--- src/rtl/j1_uart_io.sv ---
// UART peripheral for the j1 CPU I/O port: 8N1 transmitter with one holding
// register, 8N1 receiver feeding a small FIFO, and a pollable status word.
`timescale 1ns/1ps
module j1_uart_io #(
  parameter int CLKS_PER_BIT = 104,
  parameter int RX_DEPTH     = 8
) (
  input  logic        clk,
  input  logic        reset,
  input  logic        io_rd,
  input  logic        io_wr,
  input  logic [15:0] io_addr,
  input  logic [15:0] io_wdata,
  output logic [15:0] io_din,
  input  logic        uart_rx,
  output logic        uart_tx
);
  localparam int AW = $clog2(RX_DEPTH);
  localparam int CW = $clog2(CLKS_PER_BIT);
  localparam logic [CW-1:0] BIT_LAST  = CW'(CLKS_PER_BIT - 1);
  localparam logic [CW-1:0] HALF_LAST = CW'(CLKS_PER_BIT / 2 - 1);
  localparam logic [AW:0]   DEPTH_C   = (AW+1)'(RX_DEPTH);

  typedef enum logic [1:0] {RX_IDLE, RX_START, RX_DATA, RX_STOP} rx_state_e;

  logic is_data, is_stat, rd_data, rd_stat, wr_data;
  logic unused_ok;

  assign is_data   = io_addr[12];
  assign is_stat   = io_addr[13] & ~io_addr[12];
  assign rd_data   = io_rd & is_data;
  assign rd_stat   = io_rd & is_stat;
  assign wr_data   = io_wr & is_data;
  assign unused_ok = ^{io_addr[15:14], io_addr[11:0], io_wdata[15:8]};

  // Transmitter: tx_bit 0 = start, 1..8 = data LSB first, 9 = stop.
  logic          tx_busy_q, tx_busy_d;
  logic [CW-1:0] tx_cnt_q, tx_cnt_d;
  logic [3:0]    tx_bit_q, tx_bit_d;
  logic [7:0]    tx_data_q, tx_data_d;
  logic          tx_out_q, tx_out_d;

  always_comb begin
    tx_busy_d = tx_busy_q;
    tx_cnt_d  = tx_cnt_q;
    tx_bit_d  = tx_bit_q;
    tx_data_d = tx_data_q;
    tx_out_d  = tx_out_q;
    if (tx_busy_q) begin
      if (tx_cnt_q == '0) begin
        if (tx_bit_q == 4'd9) begin
          tx_busy_d = 1'b0;
          tx_out_d  = 1'b1;
        end else begin
          tx_bit_d = tx_bit_q + 4'd1;
          tx_cnt_d = BIT_LAST;
          tx_out_d = (tx_bit_q == 4'd8) ? 1'b1 : tx_data_q[tx_bit_q[2:0]];
        end
      end else begin
        tx_cnt_d = tx_cnt_q - CW'(1);
      end
    end else if (wr_data) begin
      tx_busy_d = 1'b1;
      tx_data_d = io_wdata[7:0];
      tx_bit_d  = 4'd0;
      tx_cnt_d  = BIT_LAST;
      tx_out_d  = 1'b0;
    end
  end

  // Receiver
  logic          rx_s1_q, rx_s2_q, rxs;
  rx_state_e     rx_state_q, rx_state_d;
  logic [CW-1:0] rx_cnt_q, rx_cnt_d;
  logic [2:0]    rx_bits_q, rx_bits_d;
  logic [7:0]    rx_shift_q, rx_shift_d;
  logic          rx_push, rx_frm_set;

  assign rxs = rx_s2_q;

  always_ff @(posedge clk) begin
    if (reset) rx_state_q <= RX_IDLE;
    else       rx_state_q <= rx_state_d;
  end

  always_comb begin
    rx_state_d = rx_state_q;
    case (rx_state_q)
      RX_IDLE:  if (!rxs) rx_state_d = RX_START;
      RX_START: if (rx_cnt_q == '0) rx_state_d = rxs ? RX_IDLE : RX_DATA;
      RX_DATA:  if (rx_cnt_q == '0 && rx_bits_q == 3'd7) rx_state_d = RX_STOP;
      RX_STOP:  if (rx_cnt_q == '0) rx_state_d = RX_IDLE;
      default:  rx_state_d = RX_IDLE;
    endcase
  end

  always_comb begin
    rx_cnt_d   = rx_cnt_q;
    rx_bits_d  = rx_bits_q;
    rx_shift_d = rx_shift_q;
    rx_push    = 1'b0;
    rx_frm_set = 1'b0;
    case (rx_state_q)
      RX_IDLE: begin
        rx_cnt_d  = HALF_LAST;
        rx_bits_d = 3'd0;
      end
      RX_START: rx_cnt_d = (rx_cnt_q == '0) ? BIT_LAST : rx_cnt_q - CW'(1);
      RX_DATA: begin
        if (rx_cnt_q == '0) begin
          rx_cnt_d   = BIT_LAST;
          rx_shift_d = {rxs, rx_shift_q[7:1]};
          rx_bits_d  = rx_bits_q + 3'd1;
        end else begin
          rx_cnt_d = rx_cnt_q - CW'(1);
        end
      end
      RX_STOP: begin
        if (rx_cnt_q == '0) begin
          rx_push    = rxs;
          rx_frm_set = ~rxs;
        end else begin
          rx_cnt_d = rx_cnt_q - CW'(1);
        end
      end
      default: ;
    endcase
  end

  // RX FIFO and sticky flags
  logic [7:0]  fifo_mem_q [RX_DEPTH];
  logic [AW-1:0] wr_ptr_q, wr_ptr_d, rd_ptr_q, rd_ptr_d;
  logic [AW:0] count_q, count_d;
  logic        fifo_empty, fifo_full, pop, push_ok, ovr_set;
  logic        ovr_q, ovr_d, frm_q, frm_d;
  logic [15:0] status, io_din_q, io_din_d;

  assign fifo_empty = (count_q == '0);
  assign fifo_full  = (count_q == DEPTH_C);
  assign pop        = rd_data & ~fifo_empty;
  assign push_ok    = rx_push & (~fifo_full | pop);
  assign ovr_set    = rx_push & fifo_full & ~pop;
  assign status     = {12'h000, frm_q, ovr_q, ~fifo_empty, ~tx_busy_q};

  always_comb begin
    wr_ptr_d = wr_ptr_q + AW'(push_ok);
    rd_ptr_d = rd_ptr_q + AW'(pop);
    count_d  = count_q + (AW+1)'(push_ok) - (AW+1)'(pop);
    ovr_d    = ovr_set    | (ovr_q & ~rd_stat);
    frm_d    = rx_frm_set | (frm_q & ~rd_stat);
    io_din_d = io_din_q;
    if (io_rd) begin
      if (is_data)      io_din_d = fifo_empty ? 16'h0000 : {8'h00, fifo_mem_q[rd_ptr_q]};
      else if (is_stat) io_din_d = status;
      else              io_din_d = 16'h0000;
    end
  end

  always_ff @(posedge clk) begin
    if (push_ok) fifo_mem_q[wr_ptr_q] <= rx_shift_q;
  end

  always_ff @(posedge clk) begin
    if (reset) begin
      tx_busy_q  <= 1'b0;
      tx_cnt_q   <= '0;
      tx_bit_q   <= 4'd0;
      tx_data_q  <= 8'h00;
      tx_out_q   <= 1'b1;
      rx_s1_q    <= 1'b1;
      rx_s2_q    <= 1'b1;
      rx_cnt_q   <= '0;
      rx_bits_q  <= 3'd0;
      rx_shift_q <= 8'h00;
      wr_ptr_q   <= '0;
      rd_ptr_q   <= '0;
      count_q    <= '0;
      ovr_q      <= 1'b0;
      frm_q      <= 1'b0;
      io_din_q   <= 16'h0000;
    end else begin
      tx_busy_q  <= tx_busy_d;
      tx_cnt_q   <= tx_cnt_d;
      tx_bit_q   <= tx_bit_d;
      tx_data_q  <= tx_data_d;
      tx_out_q   <= tx_out_d;
      rx_s1_q    <= uart_rx;
      rx_s2_q    <= rx_s1_q;
      rx_cnt_q   <= rx_cnt_d;
      rx_bits_q  <= rx_bits_d;
      rx_shift_q <= rx_shift_d;
      wr_ptr_q   <= wr_ptr_d;
      rd_ptr_q   <= rd_ptr_d;
      count_q    <= count_d;
      ovr_q      <= ovr_d;
      frm_q      <= frm_d;
      io_din_q   <= io_din_d;
    end
  end

  assign io_din  = io_din_q;
  assign uart_tx = tx_out_q;
endmodule

--- config.mk ---
export PLATFORM = ihp-sg13g2
export DESIGN_NAME = j1_uart_io
export DESIGN_NICKNAME = d
export VERILOG_FILES = /design/src/rtl/j1_uart_io.sv
export SDC_FILE = /design/constraint.sdc
export NUM_CORES = 1
export LEC_CHECK = 0
export BUFFER_PORTS_ARGS = -buffer_cell sg13g2_buf_2
export CORE_UTILIZATION = 53
export CTS_CLUSTER_DIAMETER = 120
export CTS_CLUSTER_SIZE = 7
export DETAILED_ROUTE_END_ITERATION = 16
export PLACE_DENSITY = 0.81
export RECOVER_POWER = 25
export SLEW_MARGIN = 30
export SYNTH_ARGS = -nofsm -noshare
export SYNTH_HDL_FRONTEND = slang
export SYNTH_SLANG_ARGS = --single-unit
--- constraint.sdc ---
create_clock -name clk -period 1.5 [get_ports clk]
set_input_delay 0 -clock clk [delete_from_list [all_inputs] [get_ports clk]]
set_output_delay 0 -clock clk [all_outputs]
set_load 0.005 [all_outputs]
==> results of run 1 <==
layout make-up:
cell class | instances | area share [%]
Sequential cell | 127 | 43.48
Clock buffer | 49 | 10.51
Timing Repair Buffer | 95 | 6.742
Multi-Input combinational cell | 350 | 31.86
Inverter | 14 | 0.5323
Clock inverter | 1 | 0.03802
Tie cell | 135 | 6.843
synth_stat cells, drive strengths merged:
cell type  count
nand3b         7
xnor2          5
mux4          17
nor3          13
a21oi         36
nand2b         9
dfrbpq       127
buf           57
and3           7
tielo          1
mux2          83
inv           14
nand4          5
nor4           8
nand2         35
or3            1
nor2b         18
nor2          32
and4           1
and2           7
xor2           4
or2            7
or4            3
nand3         18
a221oi         4
a22oi         10
a21o           4
o21ai         16
tiehi          1
power groups by stage:
stage	logic, mW	registers [mW]	clock network [mW]
detailed placement	0.210	4.70	0
global placement	0.201	4.70	0
floorplan	0.171	4.69	0
CTS	0.232	4.66	4.44
global route	0.274	4.67	4.63
finish	0.247	4.67	4.41
state kept, by name, summed over array words and instances, names as in the netlist:
signal,count
tx_bit_q,4
rx_bits_q,3
tx_cnt_q,7
tx_data_q,8
io_din,8
rx_s2_q,1
rd_ptr_q,3
count_q,4
ovr_q,1
rx_cnt_q,7
frm_q,1
wr_ptr_q,3
rx_shift_q,8
uart_tx,1
fifo_mem_q,64
tx_busy_q,1
rx_s1_q,1
rx_state_q,2
layer usage:
layer	share of wire, %	up-vias
Metal4	2.7	0
Metal5	0	-
Metal3	41	112
Metal1	-	2350
Metal2	56	2073
stage by stage:
| step | total power, mW | setup TNS [ps] | util [%] | cell area [um2] | hold slack (ps) |
|---|---|---|---|---|---|
| after floorplan | 4.857 | 0 | - | 12270 | 105.2 |
| after global placement | 4.898 | 0 | 59.57 | 12450 | 171.6 |
| after detailed placement | 4.909 | 0 | 59.57 | 12450 | 169.8 |
| after CTS | 9.341 | 0 | 67.81 | 14170 | 54.08 |
| after global routing | 9.575 | -54.07 | 68.53 | 14320 | 53.17 |
| final | 9.325 | 0 | 68.53 | 14320 | 80.62 |
cell families (layout without fill, tap and decap cells):
| kind of cell | count (synthesis) | after routing | share of synthesized area (%) |
|---|---|---|---|
| AO/OA/AOI/OAI | 70 | 70 | 6.093 |
| other | 2 | 135 | 0.1284 |
| XOR/XNOR | 9 | 9 | 1.155 |
| AND/OR/NAND/NOR | 171 | 171 | 13.75 |
| multiplexers | 100 | 100 | 19.04 |
| buffers and inverters | 71 | 159 | 4.813 |
| flip-flops | 127 | 127 | 55.02 |
critical path, stage by stage, from the launching register on:
cell      delay, ps
dfrbpq_2        190
or4_1           230
nor4_2          220
and3_2          220
nand3_1         130
buf_8           130
buf_1            80
mux2_1          130
path summary, 6_finish.rpt:
check	from	end	cells past startpoint	slack, ps
worst max-delay path	rx_cnt_q[1]$_SDFFE_PP0P_	fifo_mem_q[2][0]$_DFFE_PP_	7	70
worst min-delay path	io_addr[12]	io_din[0]$_SDFFE_PP0P_	5	80
worst max register to register	rx_cnt_q[1]$_SDFFE_PP0P_	fifo_mem_q[2][0]$_DFFE_PP_	7	70
worst min register to register	rx_s1_q$_SDFF_PP1_	rx_s2_q$_SDFF_PP1_	1	280
timing repair:
item | 4_1_cts | 5_1_grt
setup endpoints to repair | 0 | 50
endpoints found under the hold margin | 28 | 0
gates resized for setup | 0 | 13
hold buffers | 13 | 0
setup buffers | 0 | 10
==> metrics.cfg, run 1 <==
[sta]
setup_viol=0
tightest_slew_ps=340.4
maxSlewViolCount=0
drv_fanout=1
max_slew_margin_pct=86.42
fin_skew_ps=17.23
fmax_mhz=697.1
hold_violations=0
finalWorstSetupSlack_ps=65.57
finalCritPeriodShare_pct=95.63
period_needed_ps=1434

[routing]
num_vias=4535
drcViolationCount=0
wl_per_cell_um=25.54
routed-wl-metal3_mm=8.044
routed_wl_mm=19.69
firstDrtPassIters=4
via_per_inst=5.882
drtIter0Drc=261
metal2_length_mm=11.10
ant_nets=0
wl_metal4_um=539

[cells_and_area]
multi_input_comb_area_um2=4561
final_common_cell=tiehi
fillers=914
area_delta_synth_final_pct=26.60
final_cell_mix=tiehi (127), dfrbpq_1 (125), mux2_1 (83)
antenna_cells=0
regArea_um2=6225
layout-drive-gt1-share_pct=11.02
final_nets=809
instances_no_fill=771

[clock_tree]
clkLatencyLatePin_ps=370
cts_sinks=127
tritoncts.num_buffers=49
path_clk_slew_ps=20
cts_root_buffer=buf_8
cts_buffer_depth=3
htree_levels=5
cts_tree=done

[placement]
port_buffers=23
pre_cts_ws_ps=44.81
gp_congestion=0.4962
hpwlAfterDp_mm=13.05
dp_cells=698

[synth]
synth_top_area_share_pct=55.02
seq_area_frac_synth_pct=55.02
synth_cells=550
yosysWarnings=1
syn_area_um2=11310
synth_area_per_cell_um2=20.56
synth_area_leaders=dfrbpq_1 (55%), mux2_1 (13%), mux4_1 (5.7%)
synth_cell_type_count=34
synth_area_leader_cell=dfrbpq_1
ys_ff_latch=127

[floorplan]
rows=38
io_pins=54
dieWidth_um=181.1
start_util_pct=54.13
die_y_um=181.1
n_tap_cell=0
design.die.area_um2=32790
core_area_um2=20890

[outcome]
failed_checks=fanout limit
status=complete, but fails checks

[pwr]
pwr_density_cell_nw_per_um2=651.3
p_comb_share_pct=2.6
p_switching_mw=1.436
p_int_mw=7.889
vdd_drop_max_uv=7993
clkPwrFrac_pct=47.3
leakagePower_nw=517.4
seqPwrFrac_pct=50.0
switching_share_pct=15.40

[global_routing]
grt_pass1_vias=4614
gr-usage-all-layers_pct=8.194
metal4_usage_pct=0
gr-max-usage-layer=Metal2
grt_use_metal3_pct=11.73
grt_first_pass_wirelength_mm=31.12
grt_overflow_total=0
antenna_found_initial=0
grt_use_metal2_pct=22.27
grt_max_degree=17

[worst_setup_path]
critical_path_class=flop to flop
arrival_ps=1690
end_kind=flop
worstPathMaxFanout=8
critPathLaunchType=flop
critPathRequiredTime_ps=1750

[min_path]
min_path_type=input pin to flop

[flow_run]
drv_cap=0

Note: power is estimated with default switching activity, not from simulation.
==> run 2, diff against run 1 <==
ABC_AREA = 1   (was not set)
GPL_TIMING_DRIVEN = 0   (was not set)
PLACE_DENSITY = 0.82   (was 0.81)
==> run 2 against run 1 <==
Effect of this change:
- the flow finishes with violations (fanout limit, setup timing)
- critical endpoint is now fifo_mem_q[3][0]$_DFFE_PP_
- die area is 1.6% lower
- largest power group unchanged
- maximum frequency shrank 19%
- setup slack worse by 340 ps
- combinational power rose to 3.4 times the previous value
- global-route usage is 2.4 points higher
- via count grew 50%
- utilization grew 9.6 points
==> metrics.cfg, run 2 <==
[synth]
synth_top_flop_cell=dfrbpq_1  ; unchanged
synth_area_per_cell_um2=15.68  ; was 20.56 um2
synth_cells=707  ; was 550
seq_area_frac_synth_pct=56.11  ; was 55.02%
synth_area_leaders=dfrbpq_1 (56%), o21ai_1 (8.9%), nand2_1 (6.3%)  ; was dfrbpq_1 (55%), mux2_1 (13%), mux4_1 (5.7%)
ys_ff_latch=127  ; unchanged
yosysWarnings=1  ; unchanged
synth_cell_type_count=31  ; was 34
syn_area_um2=11090  ; was 11310 um2
synth.most_common_cell=dfrbpq_1  ; unchanged
synthTopCellsByCount=dfrbpq_1 (127), o21ai_1 (109), nand2_1 (96)  ; was dfrbpq_1 (127), mux2_1 (83), buf_1 (45)
synth_top_area_share_pct=56.11  ; was 55.02%
synth_area_leader_cell=dfrbpq_1  ; unchanged

[floorplan]
design.die.area_um2=32270  ; was 32790 um2
rows=37  ; was 38
start_util_pct=55.05  ; was 54.13%
n_tap_cell=0  ; unchanged
die_y_um=179.6  ; was 181.1 um
core_area_um2=20140  ; was 20890 um2
dieWidth_um=179.6  ; was 181.1 um
io_pins=54  ; unchanged

[sta]
max_slew_margin_pct=88.07  ; was 86.42%
rsz0062_at_grt=true
tightest_slew_ps=299.1  ; was 340.4 ps
hold_violations=0  ; unchanged
setup_viol=79  ; was 0
finalWorstSetupSlack_ps=-269.7  ; was 65.57 ps
drv_fanout=1  ; unchanged
maxSlewViolCount=0  ; unchanged
fmax_mhz=565.1  ; was 697.1 MHz
period_needed_ps=1770  ; was 1434 ps
timing.hold.ws_ps=25.98  ; was 80.62 ps
finalCritPeriodShare_pct=118.0  ; was 95.63%
fin_skew_ps=9.690  ; was 17.23 ps
setup-tns-final_ps=-10760  ; was 0 ps

[cells_and_area]
antenna_cells=0  ; unchanged
largest_reg_flops=64  ; unchanged
area_delta_synth_final_pct=41.89  ; was 26.60%
post-route-util_pct=78.12  ; was 68.53%
fin_area_um2=15730  ; was 14320 um2
layout-drive-gt1-share_pct=17.99  ; was 11.02%
regArea_um2=6231  ; was 6225 um2
fillers=675  ; was 914
instances_no_fill=1034  ; was 771
final_common_cell=tiehi  ; unchanged
final_nets=1072  ; was 809
final_cell_mix=tiehi (127), dfrbpq_1 (122), o21ai_1 (109)  ; was tiehi (127), dfrbpq_1 (125), mux2_1 (83)
regMostFlops=fifo_mem_q  ; unchanged
multi_input_comb_area_um2=4275  ; was 4561 um2

[clock_tree]
cts_tree=done  ; unchanged
cts_root_buffer=buf_8  ; unchanged
cts_sinks=127  ; unchanged
path_clk_slew_ps=20  ; about the same
cts_buffer_depth=3  ; unchanged
htree_levels=5  ; unchanged
clkLatencyLatePin_ps=370  ; about the same
tritoncts.num_buffers=49  ; unchanged

[worst_setup_path]
arrival_ps=1970  ; was 1690 ps
critPathTopFamily=simple AND/OR/NAND/NOR gates  ; unchanged
critPathLaunchType=flop  ; unchanged
critical_path_class=flop to flop  ; unchanged
slowest_stage=dfrbpq_2  ; was or4_1
slowest_delay_ps=190  ; was 230 ps
cp_common_cell=nand2_2
path_cells=nor2_2 > nand4_1 > buf_2 > nor4_2 > nand3_1 > inv_2 > nand2_2 > inv_4 > nand2_2 > inv_2 > nand2_2 > buf_8 > buf_8 > o21ai_1  ; was or4_1 > nor4_2 > and3_2 > nand3_1 > buf_8 > buf_1 > mux2_1
crit_buf_inv=6  ; was 2
end_kind=flop  ; unchanged
worstPathMaxFanout=4  ; was 8
critPathRequiredTime_ps=1700  ; was 1750 ps

[global_routing]
grt_first_pass_wirelength_mm=38.82  ; was 31.12 mm
grt_use_metal3_pct=15.58  ; was 11.73%
grt_use_metal2_pct=27.33  ; was 22.27%
grt_overflow_total=0  ; unchanged
antenna_found_initial=0  ; unchanged
metal4_usage_pct=0.7270  ; was 0%
gr-usage-all-layers_pct=10.58  ; was 8.194%
grt_max_degree=17  ; unchanged
grt_pass1_vias=5837  ; was 4614
gr-max-usage-layer=Metal2  ; unchanged

[routing]
firstDrtPassIters=5  ; was 4
num_vias=6803  ; was 4535
wl_per_cell_um=30.44  ; was 25.54 um
drtIter0Drc=793  ; was 261
ant_nets=0  ; unchanged
via_per_inst=6.579  ; was 5.882
drcViolationCount=0  ; unchanged
routed_wl_mm=31.48  ; was 19.69 mm

[placement]
gp_congestion=0.4720  ; was 0.4962
post_dp_cell_area_um2=12530  ; was 12450 um2
hpwlAfterDp_mm=15.44  ; was 13.05 mm
port_buffers=22  ; was 23
dp_cells=900  ; was 698

[pwr]
pwr_density_cell_nw_per_um2=648.1  ; was 651.3 nW/um2
leakagePower_nw=433.7  ; was 517.4 nW
p_int_mw=8.236  ; was 7.889 mW
clkPwrFrac_pct=44.1  ; was 47.3%
vdd_drop_max_uv=12010  ; was 7993 uV
switching_share_pct=19.22  ; was 15.40%
p_switching_mw=1.960  ; was 1.436 mW
seqPwrFrac_pct=47.6  ; was 50.0%
p_comb_share_pct=8.3  ; was 2.6%

[outcome]
failed_checks=fanout limit, setup timing  ; was fanout limit
status=complete, but fails checks  ; unchanged

[min_path]
min_path_type=input pin to flop  ; unchanged

[flow_run]
drv_cap=0  ; unchanged

run 2: cell types whose count changed after synthesis, moves of 17 or more:
cell / delta
o21ai_1: +93
mux2_1: -83
nand2_1: +62
inv_1: +54
a21oi_1: +38
nand3_1: +32
nand2b_1: +27
mux4_1: -17
run 2: power by group through the flow:
stage / Clock, mW / Sequential, mW / Combinational [mW]
2_1_floorplan: 0 / 4.85 / 0.439
3_3_place_gp: 0 / 4.87 / 0.559
3_5_place_dp: 0 / 4.87 / 0.595
4_1_cts: 4.42 / 4.84 / 0.703
5_1_grt: 4.64 / 4.86 / 0.926
6_report: 4.50 / 4.85 / 0.850
run 2: worst register-to-register path: stages, from the launching register on:
cell and delay (ps):
dfrbpq_2 190, nor2_2 90, nand4_1 150, buf_2 140, nor4_2 130, nand3_1 180
inv_2 70, nand2_2 80, inv_4 50, nand2_2 70, inv_2 50, nand2_2 80
buf_8 110, buf_8 70, o21ai_1 140
run 2: worst paths after layout:
| check | depth (start not counted) | slack [ps] | endpoint | start |
|---|---|---|---|---|
| min | 4 | 30 | io_din[2]$_SDFFE_PP0P_ | io_addr[12] |
| min reg2reg | 2 | 280 | fifo_mem_q[6][0]$_DFFE_PP_ | fifo_mem_q[6][0]$_DFFE_PP_ |
| max | 14 | -270 | fifo_mem_q[3][0]$_DFFE_PP_ | rx_cnt_q[0]$_SDFFE_PP0P_ |
| max reg2reg | 14 | -270 | fifo_mem_q[3][0]$_DFFE_PP_ | rx_cnt_q[0]$_SDFFE_PP0P_ |
run 2: cell type report:
class / instances / area share [%]
Multi-Input combinational cell: 464 / 27.17
Inverter: 72 / 2.629
Sequential cell: 127 / 39.60
Timing Repair Buffer: 147 / 11.88
Tie cell: 135 / 6.228
Clock inverter: 1 / 0.03460
Clock buffer: 49 / 9.561
Buffer: 39 / 2.895
run 2: logic make-up after synthesis:
logic type / after synthesis / synth area share, %
flip-flops: 127 / 56.11
XOR/XNOR: 8 / 1.047
AO/OA/AOI/OAI: 191 / 15.86
buffers and inverters: 114 / 6.824
AND/OR/NAND/NOR: 265 / 20.03
other: 2 / 0.1309
run 2: what timing repair did:
item	in CTS	in global routing
setup buffers	41	41
setup endpoints to repair	103	105
endpoints found under the hold margin	22	0
resized for setup	75	81
hold buffers	14	0
pin swaps	10	25
run 2: metal layers:
metal	routed length, um	share of wire, %
Metal3	12250	39
Metal5	234	0.74
Metal4	4846	15
Metal2	14150	45
run 2: through the flow:
step	total power [mW]	setup WS (ps)
after CTS	9.969	-72.91
final	10.20	-269.7
after floorplan	5.293	-0.5801
after detailed placement	5.466	-498.4
after global placement	5.426	-313.4
after global routing	10.43	-341.3
==> run 3, diff against run 2 <==
CELL_PAD_IN_SITES_DETAIL_PLACEMENT = 1   (was not set)
CELL_PAD_IN_SITES_GLOBAL_PLACEMENT = 1   (was not set)
CORE_UTILIZATION = 43   (was 53)
==> run 3 against run 2 <==
Effect of this change:
- the flow still finishes with violations (fanout limit, setup timing)
- register-to-register slack lost 100 ps
- final cell count shrank 0.87%
- sequential power is essentially flat
- via count shrank 6.2%
- wire length grew 6.1%
- die area grew 19%
- design area shrank 1.0%
- critical path type unchanged
- critical endpoint unchanged
- largest power group unchanged
==> metrics.cfg, run 3 (synthesized netlist as in run 2, its figures left out) <==
[pwr]
pwr_density_cell_nw_per_um2=659.5  ; was 648.1 nW/um2
leakagePower_nw=608.2  ; was 433.7 nW
p_switching_mw=2.023  ; was 1.960 mW
p_comb_share_pct=8.6  ; was 8.3%
vdd_drop_max_uv=12320  ; was 12010 uV
seqPwrFrac_pct=47.4  ; was 47.6%
switching_share_pct=19.70  ; was 19.22%
clkPwrFrac_pct=44.1  ; about the same
p_int_mw=8.246  ; was 8.236 mW

[worst_setup_path]
arrival_ps=2080  ; was 1970 ps
critPathRequiredTime_ps=1710  ; was 1700 ps
reg2reg_from=rx_cnt_q[3]$_SDFFE_PP0P_  ; was rx_cnt_q[0]$_SDFFE_PP0P_
end_kind=flop  ; unchanged
reg2reg_depth=14  ; unchanged
critical_path_class=flop to flop  ; unchanged
worstPathMaxFanout=4  ; unchanged
critPathLaunchType=flop  ; unchanged
r2r_slack_ps=-370  ; was -270 ps
r2r-end=fifo_mem_q[3][0]$_DFFE_PP_  ; unchanged

[sta]
fmax_mhz=533.6  ; was 565.1 MHz
fin_skew_ps=36.84  ; was 9.690 ps
setup-tns-final_ps=-20630  ; was -10760 ps
hold_violations=0  ; unchanged
setup_viol=83  ; was 79
drv_fanout=1  ; unchanged
maxSlewViolCount=0  ; unchanged
rsz0062_at_grt=true  ; unchanged
finalCritPeriodShare_pct=124.9  ; was 118.0%
tightest_slew_ps=353.5  ; was 299.1 ps
max_slew_margin_pct=85.90  ; was 88.07%
finalWorstSetupSlack_ps=-374.2  ; was -269.7 ps
period_needed_ps=1874  ; was 1770 ps

[placement]
port_buffers=22  ; unchanged
post_dp_cell_area_um2=12530  ; unchanged
hpwlAfterDp_mm=17.76  ; was 15.44 mm
gp_congestion=0.4700  ; was 0.4720

[cells_and_area]
area_delta_synth_final_pct=40.44  ; was 41.89%
final_cell_mix=tiehi (127), dfrbpq_1 (120), o21ai_1 (109)  ; was tiehi (127), dfrbpq_1 (122), o21ai_1 (109)
largest_reg_flops=64  ; unchanged
antenna_cells=0  ; unchanged
post-route-util_pct=61.18  ; was 78.12%
final_nets=1063  ; was 1072
fin_area_um2=15570  ; was 15730 um2
multi_input_comb_area_um2=4262  ; was 4275 um2
regMostFlops=fifo_mem_q  ; unchanged
fillers=1678  ; was 675
layout-drive-gt1-share_pct=18.24  ; was 17.99%
regArea_um2=6234  ; was 6231 um2
final_common_cell=tiehi  ; unchanged

[global_routing]
grt_max_degree=17  ; unchanged
antenna_found_initial=0  ; unchanged
grt_pass1_vias=6191  ; was 5837
grt_first_pass_wirelength_mm=44.75  ; was 38.82 mm
grt_overflow_total=0  ; unchanged
gr-usage-all-layers_pct=10.32  ; was 10.58%

[floorplan]
start_util_pct=43.56  ; was 55.05%
io_pins=54  ; unchanged
core_area_um2=25450  ; was 20140 um2
rows=42  ; was 37
design.die.area_um2=38250  ; was 32270 um2
die_y_um=195.6  ; was 179.6 um
n_tap_cell=0  ; unchanged
dieWidth_um=195.6  ; was 179.6 um

[min_path]
min_path_type=input pin to flop  ; unchanged
hp-start=uart_rx  ; was io_addr[12]
hold_depth=3  ; was 4
holdPathEnd=rx_s1_q$_SDFF_PP1_  ; was io_din[2]$_SDFFE_PP0P_

[clock_tree]
cts_sinks=127  ; unchanged
cts_tree=done  ; unchanged
tritoncts.num_buffers=49  ; unchanged
path_clk_slew_ps=30  ; was 20 ps
cts_root_buffer=buf_8  ; unchanged
clkLatencyLatePin_ps=390  ; was 370 ps
htree_levels=5  ; unchanged
cts_buffer_depth=3  ; unchanged

[outcome]
failed_checks=fanout limit, setup timing  ; unchanged
status=complete, but fails checks  ; unchanged

[routing]
wl_per_cell_um=32.60  ; was 30.44 um
routed_wl_mm=33.41  ; was 31.48 mm
firstDrtPassIters=5  ; unchanged
ant_nets=0  ; unchanged
drtIter0Drc=497  ; was 793
via_per_inst=6.226  ; was 6.579
num_vias=6382  ; was 6803
drcViolationCount=0  ; unchanged

[flow_run]
drv_cap=0  ; unchanged

run 3: area by class of cell:
class / instances / area share [%]
clock inverter: 1 / 0.03496
inverter: 72 / 2.680
clock buffer: 49 / 9.660
multi-input combinational: 464 / 27.37
tie: 135 / 6.292
buffer: 37 / 2.610
timing repair buffer: 140 / 11.31
sequential: 127 / 40.04
run 3: metal layers:
metal	wire length, um	global-route usage (%)
Metal2	18090	27.28
Metal4	2264	0.2433
Metal5	34	0
Metal3	13030	15.16
run 3: worst max-delay path by stage:
stage / start / to
5_1_grt: rx_cnt_q[0]$_SDFFE_PP0P_ / fifo_mem_q[3][0]$_DFFE_PP_
3_3_place_gp: rx_cnt_q[0]$_SDFFE_PP0P_ / fifo_mem_q[6][7]$_DFFE_PP_
6_report: rx_cnt_q[3]$_SDFFE_PP0P_ / fifo_mem_q[3][0]$_DFFE_PP_
4_1_cts: rx_cnt_q[1]$_SDFFE_PP0P_ / fifo_mem_q[3][5]$_DFFE_PP_
2_1_floorplan: rx_cnt_q[0]$_SDFFE_PP0P_ / fifo_mem_q[7][7]$_DFFE_PP_
3_5_place_dp: rx_cnt_q[0]$_SDFFE_PP0P_ / fifo_mem_q[7][6]$_DFFE_PP_
run 3: critical path, stage by stage, from the launching register on:
cell,delay [ps]
dfrbpq_1,180
inv_1,80
nand4_1,200
nor4_2,240
nand3_1,210
buf_2,150
inv_4,30
nand2_2,60
inv_4,40
nand2_2,70
inv_2,50
nand2_2,90
buf_8,110
buf_8,70
o21ai_1,120
run 3: what timing repair did:
item,4_1_cts,5_1_grt
setup buffers,58,26
endpoints found under the setup margin,106,110
endpoints found under the hold margin,22,0
gates cloned,0,0
gates resized for setup,108,48
pin swaps,15,20
hold buffers,14,0
run 3: power by group through the flow:
stage	clock [mW]	combinational, mW	sequential, mW
floorplan	0	0.439	4.85
global placement	0	0.575	4.87
detailed placement	0	0.615	4.87
CTS	4.48	0.729	4.84
global route	4.72	0.952	4.87
finish	4.52	0.882	4.86
run 3: stage by stage:
step	instances	hold slack (ps)	power [mW]	setup WS, ps
2_1_floorplan	840	96.75	5.293	-0.5801
3_3_place_gp	862	174.0	5.444	-346.0
3_5_place_dp	900	172.6	5.488	-567.9
4_1_cts	1019	134.6	10.05	-159.5
5_1_grt	1025	117.7	10.54	-507.1
6_report	1025	157.9	10.27	-374.2
